==> src/rtl/boot_pkg.sv <==
// Shared boot-sequencer types: FSM state encoding and register-file init modes.
package boot_pkg;

    typedef enum logic [2:0] {
        S_RF_INIT,
        S_LOAD,
        S_FILL,
        S_HOLD,
        S_RUN
    } boot_state_e;

    localparam int RF_ZERO  = 0;
    localparam int RF_INDEX = 1;
    localparam int RF_SKIP  = 2;

endpackage

==> src/rtl/boot_hold_counter.sv <==
// Down-counter for the CPU reset hold window; expire marks the last HOLD cycle.
module boot_hold_counter #(
    parameter int HOLD = 4
) (
    input  logic clock,
    input  logic reset,
    input  logic load,
    input  logic en,
    output logic expire
);
    localparam int CW = $clog2(HOLD + 1);

    logic [CW-1:0] cnt;

    always_ff @(posedge clock or negedge reset) begin
        if (!reset)
            cnt <= '0;
        else if (load)
            cnt <= CW'(HOLD);
        else if (en && cnt != '0)
            cnt <= cnt - CW'(1);
    end

    assign expire = en && (cnt == CW'(1));

endmodule

==> src/rtl/cpu_boot_loader.sv <==
// Boot sequencer: preloads the RF, streams the program into IMem, zero-fills the
// remainder, holds the CPU in reset for RESET_HOLD cycles, then releases it.
module cpu_boot_loader
    import boot_pkg::*;
#(
    parameter int DATA_WIDTH   = 32,
    parameter int IMEM_DEPTH   = 256,
    parameter int RF_DEPTH     = 32,
    parameter int RF_INIT_MODE = 1,
    parameter int RESET_HOLD   = 4
) (
    input  logic                          clock,
    input  logic                          reset,
    input  logic                          reload,
    input  logic                          load_valid,
    input  logic [DATA_WIDTH-1:0]         load_data,
    input  logic                          load_last,
    output logic                          load_ready,
    output logic                          imem_we,
    output logic [$clog2(IMEM_DEPTH)-1:0] imem_addr,
    output logic [DATA_WIDTH-1:0]         imem_wdata,
    output logic                          rf_we,
    output logic [$clog2(RF_DEPTH)-1:0]   rf_addr,
    output logic [DATA_WIDTH-1:0]         rf_wdata,
    output logic                          cpu_reset,
    output logic                          done,
    output logic                          overflow
);
    localparam int IAW = $clog2(IMEM_DEPTH);
    localparam int RAW = $clog2(RF_DEPTH);
    localparam logic [IAW-1:0] IMEM_LAST = IAW'(IMEM_DEPTH - 1);
    localparam logic [RAW-1:0] RF_LAST   = RAW'(RF_DEPTH - 1);

    boot_state_e    state;
    logic [IAW-1:0] iaddr;
    logic [RAW-1:0] rf_cnt;
    logic           hold_expire;

    // Counter reloads whenever we are outside HOLD, so every HOLD entry starts fresh.
    boot_hold_counter #(.HOLD(RESET_HOLD)) u_hold (
        .clock  (clock),
        .reset  (reset),
        .load   (state != S_HOLD),
        .en     (state == S_HOLD),
        .expire (hold_expire)
    );

    assign load_ready = (state == S_LOAD);
    assign done       = cpu_reset;

    always_ff @(posedge clock or negedge reset) begin
        if (!reset) begin
            state      <= S_RF_INIT;
            iaddr      <= '0;
            rf_cnt     <= '0;
            imem_we    <= 1'b0;
            imem_addr  <= '0;
            imem_wdata <= '0;
            rf_we      <= 1'b0;
            rf_addr    <= '0;
            rf_wdata   <= '0;
            cpu_reset  <= 1'b0;
            overflow   <= 1'b0;
        end else begin
            imem_we <= 1'b0;
            rf_we   <= 1'b0;
            if (reload) begin
                // Strobes stay low here, so a word handshaked on this edge is dropped.
                state      <= S_RF_INIT;
                iaddr      <= '0;
                rf_cnt     <= '0;
                imem_addr  <= '0;
                imem_wdata <= '0;
                rf_addr    <= '0;
                rf_wdata   <= '0;
                cpu_reset  <= 1'b0;
                overflow   <= 1'b0;
            end else begin
                case (state)
                    S_RF_INIT: begin
                        if (RF_INIT_MODE == RF_SKIP) begin
                            state <= S_LOAD;
                        end else begin
                            rf_we    <= 1'b1;
                            rf_addr  <= rf_cnt;
                            rf_wdata <= (RF_INIT_MODE == RF_INDEX) ? DATA_WIDTH'(rf_cnt) : '0;
                            if (rf_cnt == RF_LAST) begin
                                rf_cnt <= '0;
                                state  <= S_LOAD;
                            end else begin
                                rf_cnt <= rf_cnt + RAW'(1);
                            end
                        end
                    end
                    S_LOAD: begin
                        if (load_valid) begin
                            imem_we    <= 1'b1;
                            imem_addr  <= iaddr;
                            imem_wdata <= load_data;
                            if (iaddr == IMEM_LAST) begin
                                // Memory full: nothing left to fill either way.
                                state <= S_HOLD;
                                if (!load_last)
                                    overflow <= 1'b1;
                            end else begin
                                iaddr <= iaddr + IAW'(1);
                                if (load_last)
                                    state <= S_FILL;
                            end
                        end
                    end
                    S_FILL: begin
                        imem_we    <= 1'b1;
                        imem_addr  <= iaddr;
                        imem_wdata <= '0;
                        if (iaddr == IMEM_LAST)
                            state <= S_HOLD;
                        else
                            iaddr <= iaddr + IAW'(1);
                    end
                    S_HOLD: begin
                        if (hold_expire)
                            state <= S_RUN;
                    end
                    S_RUN: begin
                        cpu_reset <= 1'b1;
                    end
                    default: state <= S_RF_INIT;
                endcase
            end
        end
    end

endmodule

==> config.mk <==
export PLATFORM = asap7
export DESIGN_NAME = cpu_boot_loader
export DESIGN_NICKNAME = d
export VERILOG_FILES = /design/src/rtl/boot_pkg.sv /design/src/rtl/boot_hold_counter.sv /design/src/rtl/cpu_boot_loader.sv
export SDC_FILE = /design/constraint.sdc
export NUM_CORES = 1
export LEC_CHECK = 0
export BUFFER_PORTS_ARGS = -buffer_cell BUFx2_ASAP7_75t_R
export CORE_ASPECT_RATIO = 1.5
export CORE_MARGIN = 1.2
export CORE_UTILIZATION = 55
export CORNER = BC
export CTS_BUF_LIST = BUFx8_ASAP7_75t_R
export DETAILED_ROUTE_END_ITERATION = 8
export GPL_ROUTABILITY_DRIVEN = 0
export PLACE_DENSITY = 0.84
export SYNTH_ARGS = -nofsm -noshare
export SYNTH_HDL_FRONTEND = slang
export SYNTH_SLANG_ARGS = --single-unit
==> constraint.sdc <==
# times in ps, capacitances in fF
create_clock -name clock -period 580 [get_ports clock]
set_input_delay 29 -clock clock [delete_from_list [all_inputs] [get_ports clock]]
set_output_delay 29 -clock clock [all_outputs]
set_load 1 [all_outputs]
==> results of run 1 <==
## sequential cells by signal, summed over array words and instances, names as in the netlist
signal      cells
overflow        1
imem_we         1
rf_wdata        5
rf_cnt          5
state           3
iaddr           8
cpu_reset       1
u_hold.cnt      3
imem_wdata     32
rf_we           1
imem_addr       8
## placed cells by master, fill, tap and decap left out
master,synthesis,layout
BUFx2,55,92
DFFASRHQNx1,68,68
TIEHIx1,1,68
INVx1,63,64
AO21x1,49,49
AND5x1,35,35
TIELOx1,1,27
AND3x1,18,18
AND2x2,11,11
BUFx8,0,10
NOR2x1,9,9
INVx2,2,6
OR3x1,6,6
OA21x2,5,5
OAI22x1,5,5
OR4x1,4,4
OA211x2,4,4
NAND2x1,4,4
AND4x1,3,3
XOR2x2,3,3
OR2x2,3,3
OR5x1,3,3
AO32x1,3,3
OA31x2,3,3
AND2x4,2,2
INVx4,1,2
OAI21x1,2,2
AO221x1,2,2
NAND2x2,1,1
AND3x2,1,1
OR2x6,1,1
NOR3x1,1,1
AOI21x1,1,1
AO22x1,1,1
AOI22x1,1,1
## stage by stage
| step | instance area [um2] | setup slack, ps |
|---|---|---|
| 2_1_floorplan | 56.3 | 382 |
| 3_3_place_gp | 61.0 | 309 |
| 3_5_place_dp | 61.0 | 307 |
| 4_1_cts | 63.1 | 305 |
| 5_1_grt | 63.1 | 289 |
| 6_report | 63.1 | 300 |
## area by class of cell
| class | instances | area share |
|---|---|---|
| tap | 86 | 0.0397 |
| inverter | 66 | 0.0469 |
| timing repair buffer | 92 | 0.106 |
| clock buffer | 10 | 0.0277 |
| multi-input combinational | 181 | 0.299 |
| sequential | 68 | 0.409 |
| clock inverter | 6 | 0.00578 |
| tie | 95 | 0.0659 |
## routing by layer
layer,vias to the layer above,wire (um),part of all wire,GRT usage
M2,2090,364,0.33,0.187
M7,-,0,0,0
M1,1437,-,-,-
M4,70,115,0.11,0.0281
M3,321,549,0.51,0.179
M5,0,58,0.053,0.0373
M6,0,0,0,0
## power by group through the flow
stage | registers, uW | clock network, uW | logic [uW]
6_report | 176 | 148 | 180
5_1_grt | 178 | 154 | 188
4_1_cts | 176 | 149 | 179
3_5_place_dp | 178 | 0 | 179
3_3_place_gp | 177 | 0 | 177
2_1_floorplan | 165 | 0 | 169
## critical path: stages (launching register included)
cell         delay, ps
DFFASRHQNx1        125
OAI21x1             49
AND2x2              60
AO21x1              28
## Yosys cell counts (4+ instances only)
cell type	number
AND3x1	18
BUFx3	4
INVx1	63
OR4x1	4
OA21x2	5
AND2x2	11
NOR2x1	9
BUFx2	55
OAI22x1	5
OR3x1	6
AO21x1	49
DFFASRHQNx1	68
NAND2x1	4
OA211x2	4
AND5x1	35
## logic make-up (layout without fill, tap and decap cells)
kind of cell           count (synthesis)  after routing  synth area share
AND/OR/NAND/NOR                      102            102             0.201
XOR/XNOR                               3              3           0.00922
other                                  2             95           0.00168
flip-flops                            68             68             0.494
AO/OA/AOI/OAI                         76             76             0.152
buffers and inverters                126            174             0.143
## path summary, 6_finish.rpt
check	startpoint	endpoint	slack (ps)	depth (start not counted)
setup reg to reg	state[2]	imem_wdata[4]	300	3
hold / removal	reload	iaddr[7]	3	2
max in group asynchronous	reset	rf_wdata[3]	503	1
min in group asynchronous	reset	imem_wdata[18]	27	1
setup / recovery	state[2]	imem_wdata[4]	300	3
hold reg to reg	rf_wdata[4]	rf_wdata[4]	40	1
==> flow_summary.ini, run 1 <==
[global_route]
grt_use_total = 0.0881
grt_max_degree = 69
grt_overflow = 0
grt_pass1_vias = 3591
grt_pass1_wl_um = 1740

[power]
internal_power_uw = 305
seqPwrFrac = 0.349
p_sw_frac = 0.395
clkPwrFrac = 0.294
power.leakage_uw = 0.0290
p_sw_uw = 199
ir_drop_uv = 2690
combPwrFrac = 0.358
finalPower_uw = 504
power_density_nw_per_um2 = 7990

[final_layout]
stdcell_count = 604
final_util = 0.689
nets = 550
fillers = 472
seq_area_um2 = 25.8
antennaDiodeCount = 0
syn_to_final_growth_pct = 20.9
multi_input_area_um2 = 18.9
drive_gt1_frac = 0.278

[critical_path]
cp.required_ps = 614
end_kind = register
cp_data_arrival_time_ps = 314
setup.worst_path.class = reg -> reg
worstSetupStartpointType = register
worst-path-max-fanout = 43

[sta]
worst_pin_slew_ps = 232
whs_ps = 2.79
setup_viol = 0
finalHoldViolations = 0
finClkSkew_ps = 2.70
max_freq_ghz = 3.57
fin_crit_ps = 280
finalMaxSlewViolations = 0
grt_setup_unrepaired = no
period_share = 0.482
setup_tns_ps = 0
max-slew-margin-rel = 0.277

[clocking]
cts_buffers = 9
cts-root-buf = BUFx8
cts_buffer_depth = 2
clkSinkCount = 68
cts_resized = 0
postCtsHoldBufs = 0
insertion_delay_ps = 40
cts_setup_buffers = 0
htree_num_levels = 3
clk_pin_slew_ps = 11
tritoncts = built

[drt]
dr.pass1.iters = 3
vias = 3918
drc = 0
ant_nets = 0
drt-total-wl_um = 1090
routed_via_density = 6.49
dr.first_iter.drc_count = 88
wl_per_cell_um = 1.80

[outcome]
status = complete, no violations

[synth]
yosysSeqAreaShare = 0.494
ys_ff_latch = 68
synthCells = 377
ys.flop_type = DFFASRHQNx1
synth_top_area_cell = DFFASRHQNx1
yosys.area.top_type_share = 0.494
synth_area_leaders = DFFASRHQNx1 (49%), AO21x1 (8.2%), AND5x1 (7.8%)
postSynthAreaPerCell_um2 = 0.138
ys_types = 36
synth.cell_area_um2 = 52.2
synth-async-reset-ratio = 1.00
yosysWarningCount = 1

[floorplan]
die_h_um = 14.3
core_um2 = 91.5
dieArea_um2 = 148
ios = 120
core.rowCount = 43
initial_utilization = 0.570
die_x_um = 10.4

[place]
portBuffers = 92
dp.cells = 588
hpwl_um = 792

[flow_run]
maxCapViolations = 0

[worst_hold_path]
hp-class = in -> reg
Power figures use the tool's default switching activity.
==> run 2: changes to the inputs <==
--- a/config.mk
+++ b/config.mk
@@ -8,12 +8,12 @@
 export BUFFER_PORTS_ARGS = -buffer_cell BUFx2_ASAP7_75t_R
 export CORE_ASPECT_RATIO = 1.5
 export CORE_MARGIN = 1.2
-export CORE_UTILIZATION = 55
+export CORE_UTILIZATION = 54
 export CORNER = BC
 export CTS_BUF_LIST = BUFx8_ASAP7_75t_R
 export DETAILED_ROUTE_END_ITERATION = 8
 export GPL_ROUTABILITY_DRIVEN = 0
-export PLACE_DENSITY = 0.84
+export PLACE_DENSITY = 0.83
 export SYNTH_ARGS = -nofsm -noshare
 export SYNTH_HDL_FRONTEND = slang
 export SYNTH_SLANG_ARGS = --single-unit
==> constraint.sdc (replaced) <==
# times in ps, capacitances in fF
create_clock -name clock -period 290 [get_ports clock]
set_input_delay 14.5 -clock clock [delete_from_list [all_inputs] [get_ports clock]]
set_output_delay 14.5 -clock clock [all_outputs]
set_load 1 [all_outputs]
==> flow_summary.ini, run 2 (synthesized netlist as in run 1, its figures left out) <==
[final_layout]
mostFrequentLayoutCells = BUFx2 (113), DFFASRHQNx1 (68), TIEHIx1 (68)
nets = 575
top_register = imem_wdata
stdcell_count = 631
largest_register_ffs = 32
drive_gt1_frac = 0.309
reg_top3 = imem_wdata x32, iaddr x8, imem_addr x8
antennaDiodeCount = 0
final_common_cell = BUFx2
syn_to_final_growth_pct = 24.5
fillers = 505
final_util = 0.689

[worst_hold_path]
hp-class = in -> reg

[critical_path]
worst-path-max-fanout = 40
worstSetupStartpointType = register
cp_cell_sequence = INVx2, AND3x2, OAI21x1, AND2x2, AO21x1
cp_slowest_stage_delay_ps = 63
setup.worst_path.class = reg -> reg
cp.required_ps = 326
end_kind = register
slowest_stage = DFFASRHQNx1
crit_buf_inv = 1
crit_family = simple AND/OR/NAND/NOR gates
cp_data_arrival_time_ps = 279

[global_route]
grt_pass1_wl_um = 1770
grt_use_total = 0.0906
grt_max_degree = 43
grt_overflow = 0
grt_pass1_vias = 3739

[sta]
setup_tns_ps = 0
max-slew-margin-rel = 0.538
grt_setup_unrepaired = no
finalMaxSlewViolations = 0
worst_pin_slew_ps = 148
setup_viol = 0
period_share = 0.840
setup_ws_ps = 46.4
fin_crit_ps = 244
finalHoldViolations = 0
finClkSkew_ps = 2.19
max_freq_ghz = 4.11

[flow_run]
maxCapViolations = 0

[clocking]
cts_buffer_depth = 2
insertion_delay_ps = 40
cts_setup_buffers = 0
cts-root-buf = BUFx8
clkSinkCount = 68
cts_resized = 0
htree_num_levels = 3
cts_buffers = 9
postCtsHoldBufs = 15
clk_pin_slew_ps = 11
tritoncts = built

[place]
portBuffers = 92
dp.cells = 594
hpwl_um = 820
place_ws_ps = 52.1

[power]
ir_drop_uv = 4100
clkPwrFrac = 0.280
p_sw_uw = 400
internal_power_uw = 603
power.leakage_uw = 0.0303
power_density_nw_per_um2 = 15400
seqPwrFrac = 0.344
p_sw_frac = 0.399
combPwrFrac = 0.376

[drt]
routed_via_density = 6.32
vias = 3990
drc = 0
drt-total-wl_um = 1100
wl_per_cell_um = 1.75
dr.first_iter.drc_count = 112
ant_nets = 0
dr.pass1.iters = 4

[floorplan]
ios = 120
initial_utilization = 0.554
core.rowCount = 44
core_um2 = 94.3
die_h_um = 14.4
dieArea_um2 = 151
die_x_um = 10.4

[outcome]
status = complete, no violations
==> run 2: cell types whose count changed in the layout (fill, tap and decap cells not counted), sizes merged <==
cell  delta
BUF     +24
INV      +1
==> run 2: worst min-delay path, delay by kind of cell <==
| kind | cells | cell delay (ps) |
|---|---|---|
| AND/OR/NAND/NOR | 1 | 15 |
| AO/OA/AOI/OAI | 1 | 12 |
| buffers and inverters | 1 | 11 |
==> run 2: final timing paths <==
path / from / to / slack, ps / cells past startpoint
max in group asynchronous: reset / imem_wdata[16] / 203 / 3
worst min-delay path: load_data[20] / imem_wdata[20] / 1 / 3
worst max-delay path: state[0] / imem_wdata[0] / 46 / 5
worst max register to register: state[0] / imem_wdata[0] / 46 / 5
worst min register to register: rf_wdata[3] / rf_wdata[3] / 39 / 1
min in group asynchronous: reset / rf_cnt[3] / 3 / 2
==> run 2: per-layer routing <==
layer / global-route usage / routed length [um]
M7: 0 / 0
M6: 0 / 0
M5: 0.0431 / 73
M4: 0.0273 / 102
M3: 0.184 / 544
M2: 0.189 / 382
==> run 2: cell type report <==
type                       instances  area [um2]  area share
sequential                        68        25.8       0.397
clock inverter                     7       0.423     0.00651
inverter                          66        2.96      0.0455
clock buffer                       9        1.57      0.0242
timing repair buffer             117        8.65       0.133
multi-input combinational        181        18.9       0.291
tie                               95        4.16      0.0639
tap                               88        2.57      0.0395
==> run 2: stage by stage <==
stage               hold WS [ps]  total power [uW]  area, um2
global route              0.0373              1040       65.0
CTS                       0.0944              1000       64.5
floorplan                  -2.40               669       56.3
global placement            29.8               711       61.5
detailed placement          30.4               718       61.5
finish                      1.03              1000       65.0
==> run 2: power by group through the flow <==
stage,sequential [uW],clock [uW],combinational (uW)
after floorplan,330,0,338
final,345,281,377
after global routing,348,293,395
after global placement,348,0,363
after CTS,345,283,374
after detailed placement,350,0,368
==> run 3: changes to the inputs <==
--- a/config.mk
+++ b/config.mk
@@ -5,15 +5,16 @@
 export SDC_FILE = /design/constraint.sdc
 export NUM_CORES = 1
 export LEC_CHECK = 0
+export ABC_AREA = 1
 export BUFFER_PORTS_ARGS = -buffer_cell BUFx2_ASAP7_75t_R
 export CORE_ASPECT_RATIO = 1.5
 export CORE_MARGIN = 1.2
-export CORE_UTILIZATION = 54
+export CORE_UTILIZATION = 55
 export CORNER = BC
 export CTS_BUF_LIST = BUFx8_ASAP7_75t_R
 export DETAILED_ROUTE_END_ITERATION = 8
 export GPL_ROUTABILITY_DRIVEN = 0
-export PLACE_DENSITY = 0.83
+export PLACE_DENSITY = 0.84
 export SYNTH_ARGS = -nofsm -noshare
 export SYNTH_HDL_FRONTEND = slang
 export SYNTH_SLANG_ARGS = --single-unit
==> constraint.sdc (replaced) <==
# times in ps, capacitances in fF
create_clock -name clock -period 230 [get_ports clock]
set_input_delay 11.5 -clock clock [delete_from_list [all_inputs] [get_ports clock]]
set_output_delay 11.5 -clock clock [all_outputs]
set_load 1 [all_outputs]
==> flow_summary.ini, run 3 <==
[clocking]
cts_buffer_depth = 2
clk_pin_slew_ps = 11
cts-root-buf = BUFx8
cts_setup_buffers = 0
cts_buffers = 9
htree_num_levels = 3
cts_resized = 0
clkSinkCount = 68
tritoncts = built
insertion_delay_ps = 40

[final_layout]
antennaDiodeCount = 0
seq_area_um2 = 25.8
fin_area_um2 = 70.4
final_common_cell = BUFx2
nets = 640
syn_to_final_growth_pct = 26.7
multi_input_area_um2 = 21.3
fillers = 491
mostFrequentLayoutCells = BUFx2 (128), INVx1 (77), DFFASRHQNx1 (68), TIEHIx1 (68), NOR2x1 (51)
top_register = imem_wdata
largest_register_ffs = 32
drive_gt1_frac = 0.340
reg_top3 = imem_wdata x32, iaddr x8, imem_addr x8

[drt]
dr.first_iter.drc_count = 127
drc = 0
wl_per_cell_um = 1.62
vias = 4091
dr.pass1.iters = 3
ant_nets = 0
routed_via_density = 5.86
drt-total-wl_um = 1130

[place]
hpwl_um = 851
place_ws_ps = 16.8
portBuffers = 92
placed_area_um2 = 65.6

[global_route]
grt_pass1_vias = 4003
grt_use_total = 0.0899
grt_overflow = 0
grt_pass1_wl_um = 1810
grt_max_degree = 43

[critical_path]
worstSetupStartpointType = register
ff2ff_setup_slack_ps = 11
setup.worst_path.class = reg -> reg
cp-startpoint = state[0]
r2r-start = state[0]
cp_data_arrival_time_ps = 245
regToRegEndpoint = imem_wdata[17]
cp.required_ps = 256
worst-path-max-fanout = 18
worst-r2r-cell-count = 9
end_kind = register

[sta]
max_freq_ghz = 4.56
setup_tns_ps = 0
grt_setup_unrepaired = no
finClkSkew_ps = 2.28
finalHoldViolations = 0
setup_viol = 0
max-slew-margin-rel = 0.733
setup_ws_ps = 10.6
period_share = 0.954
fin_crit_ps = 219
finalMaxSlewViolations = 0
worst_pin_slew_ps = 85.6
whs_ps = 5.66

[floorplan]
core_um2 = 99.1
initial_utilization = 0.561
die_x_um = 10.6
die_h_um = 14.7
ios = 120
core.rowCount = 45
dieArea_um2 = 156

[outcome]
status = complete, no violations

[worst_hold_path]
holdPathEnd = imem_addr[1]
whs_path_depth = 3
hp-class = in -> reg
hold_start = reload

[synth]
ys_ff_latch = 68
yosys.area.top_type_share = 0.464
postSynthAreaPerCell_um2 = 0.135
ys.flop_type = DFFASRHQNx1
synth_area_leaders = DFFASRHQNx1 (46%), NOR2x1 (8.0%), INVx1 (6.0%)
synth.top_cells.by_count = INVx1 (76), DFFASRHQNx1 (68), NOR2x1 (51)
yosysSeqAreaShare = 0.464
synth.cell_area_um2 = 55.6
ys_types = 34
synth_top_area_cell = DFFASRHQNx1
yosysWarningCount = 1
synth.most_common_cell = INVx1
synth-async-reset-ratio = 1.00
synthCells = 412

[flow_run]
maxCapViolations = 0

[power]
ir_drop_uv = 6110
finalPower_uw = 1770
power.leakage_uw = 0.0324
power_density_nw_per_um2 = 25200
[run 3: changes by cell type after synthesis, moves of 6 or more]
cell     before  now
AO21x1       49   13
AND2x2       11    4
OR3x1         6    0
AO21x2        0   31
INVx1        63   76
OAI21x1       2   19
BUFx2        55   42
NAND2x1       4   16
NOR2x1        9   51
AND3x1       18   35
AND5x1       35    0
[run 3: layout make-up]
cell class	count	area share
Clock inverter	6	0.00518
Tap cell	90	0.0373
Inverter	80	0.0514
Multi-Input combinational cell	209	0.303
Timing Repair Buffer	140	0.153
Clock buffer	10	0.0249
Tie cell	95	0.0591
Sequential cell	68	0.366
[run 3: worst max path at each step]
stage | endpoint | slack (ps) | depth (start not counted)
4_1_cts | imem_wdata[21] | 14 | 9
5_1_grt | imem_wdata[17] | 5 | 9
3_5_place_dp | imem_wdata[21] | 17 | 9
3_3_place_gp | imem_wdata[22] | 21 | 8
6_report | imem_wdata[17] | 11 | 9
2_1_floorplan | imem_wdata[23] | 31 | 8
[run 3: through the flow]
stage | std cells | util
final | 698 | 0.710
after global routing | 698 | 0.710
after CTS | 696 | 0.709
after detailed placement | 646 | 0.662
after global placement | 646 | 0.662
after floorplan | 505 | -
[run 3: repair_timing]
action                                 CTS  global route
hold buffers                            34             2
setup endpoints to repair                0             0
endpoints found under the hold margin   58             2
[run 3: kinds of logic after synthesis]
logic type / synth area share
xor+xnor: 0.0115
other cells: 0.00157
simple gates: 0.217
buf+inv: 0.151
compound gates: 0.155
flops: 0.464
[run 3: layer usage]
layer	routed length [um]	track usage	part of all wire	vias to the layer above
M2	356	0.178	0.32	2168
M3	576	0.187	0.51	294
M1	-	-	-	1549
M4	123	0.0301	0.11	78
M6	0	0	0	0
M5	73	0.0449	0.065	2
M7	0	0	0	-
[run 3: power breakdown]
part           internal [uW]  switching (uW)
clock network            205             163
registers                513             115
logic                    357             421
[run 3: worst max-delay path, stage by stage, from the launching register on]
cell and delay [ps]:
DFFASRHQNx1 60, INVx3 14, NAND3x2 20, INVx5 11, NOR2x2 9, AOI21x1 16, BUFx6f 24, BUFx6f 20
NOR2x1 11, AO21x2 13
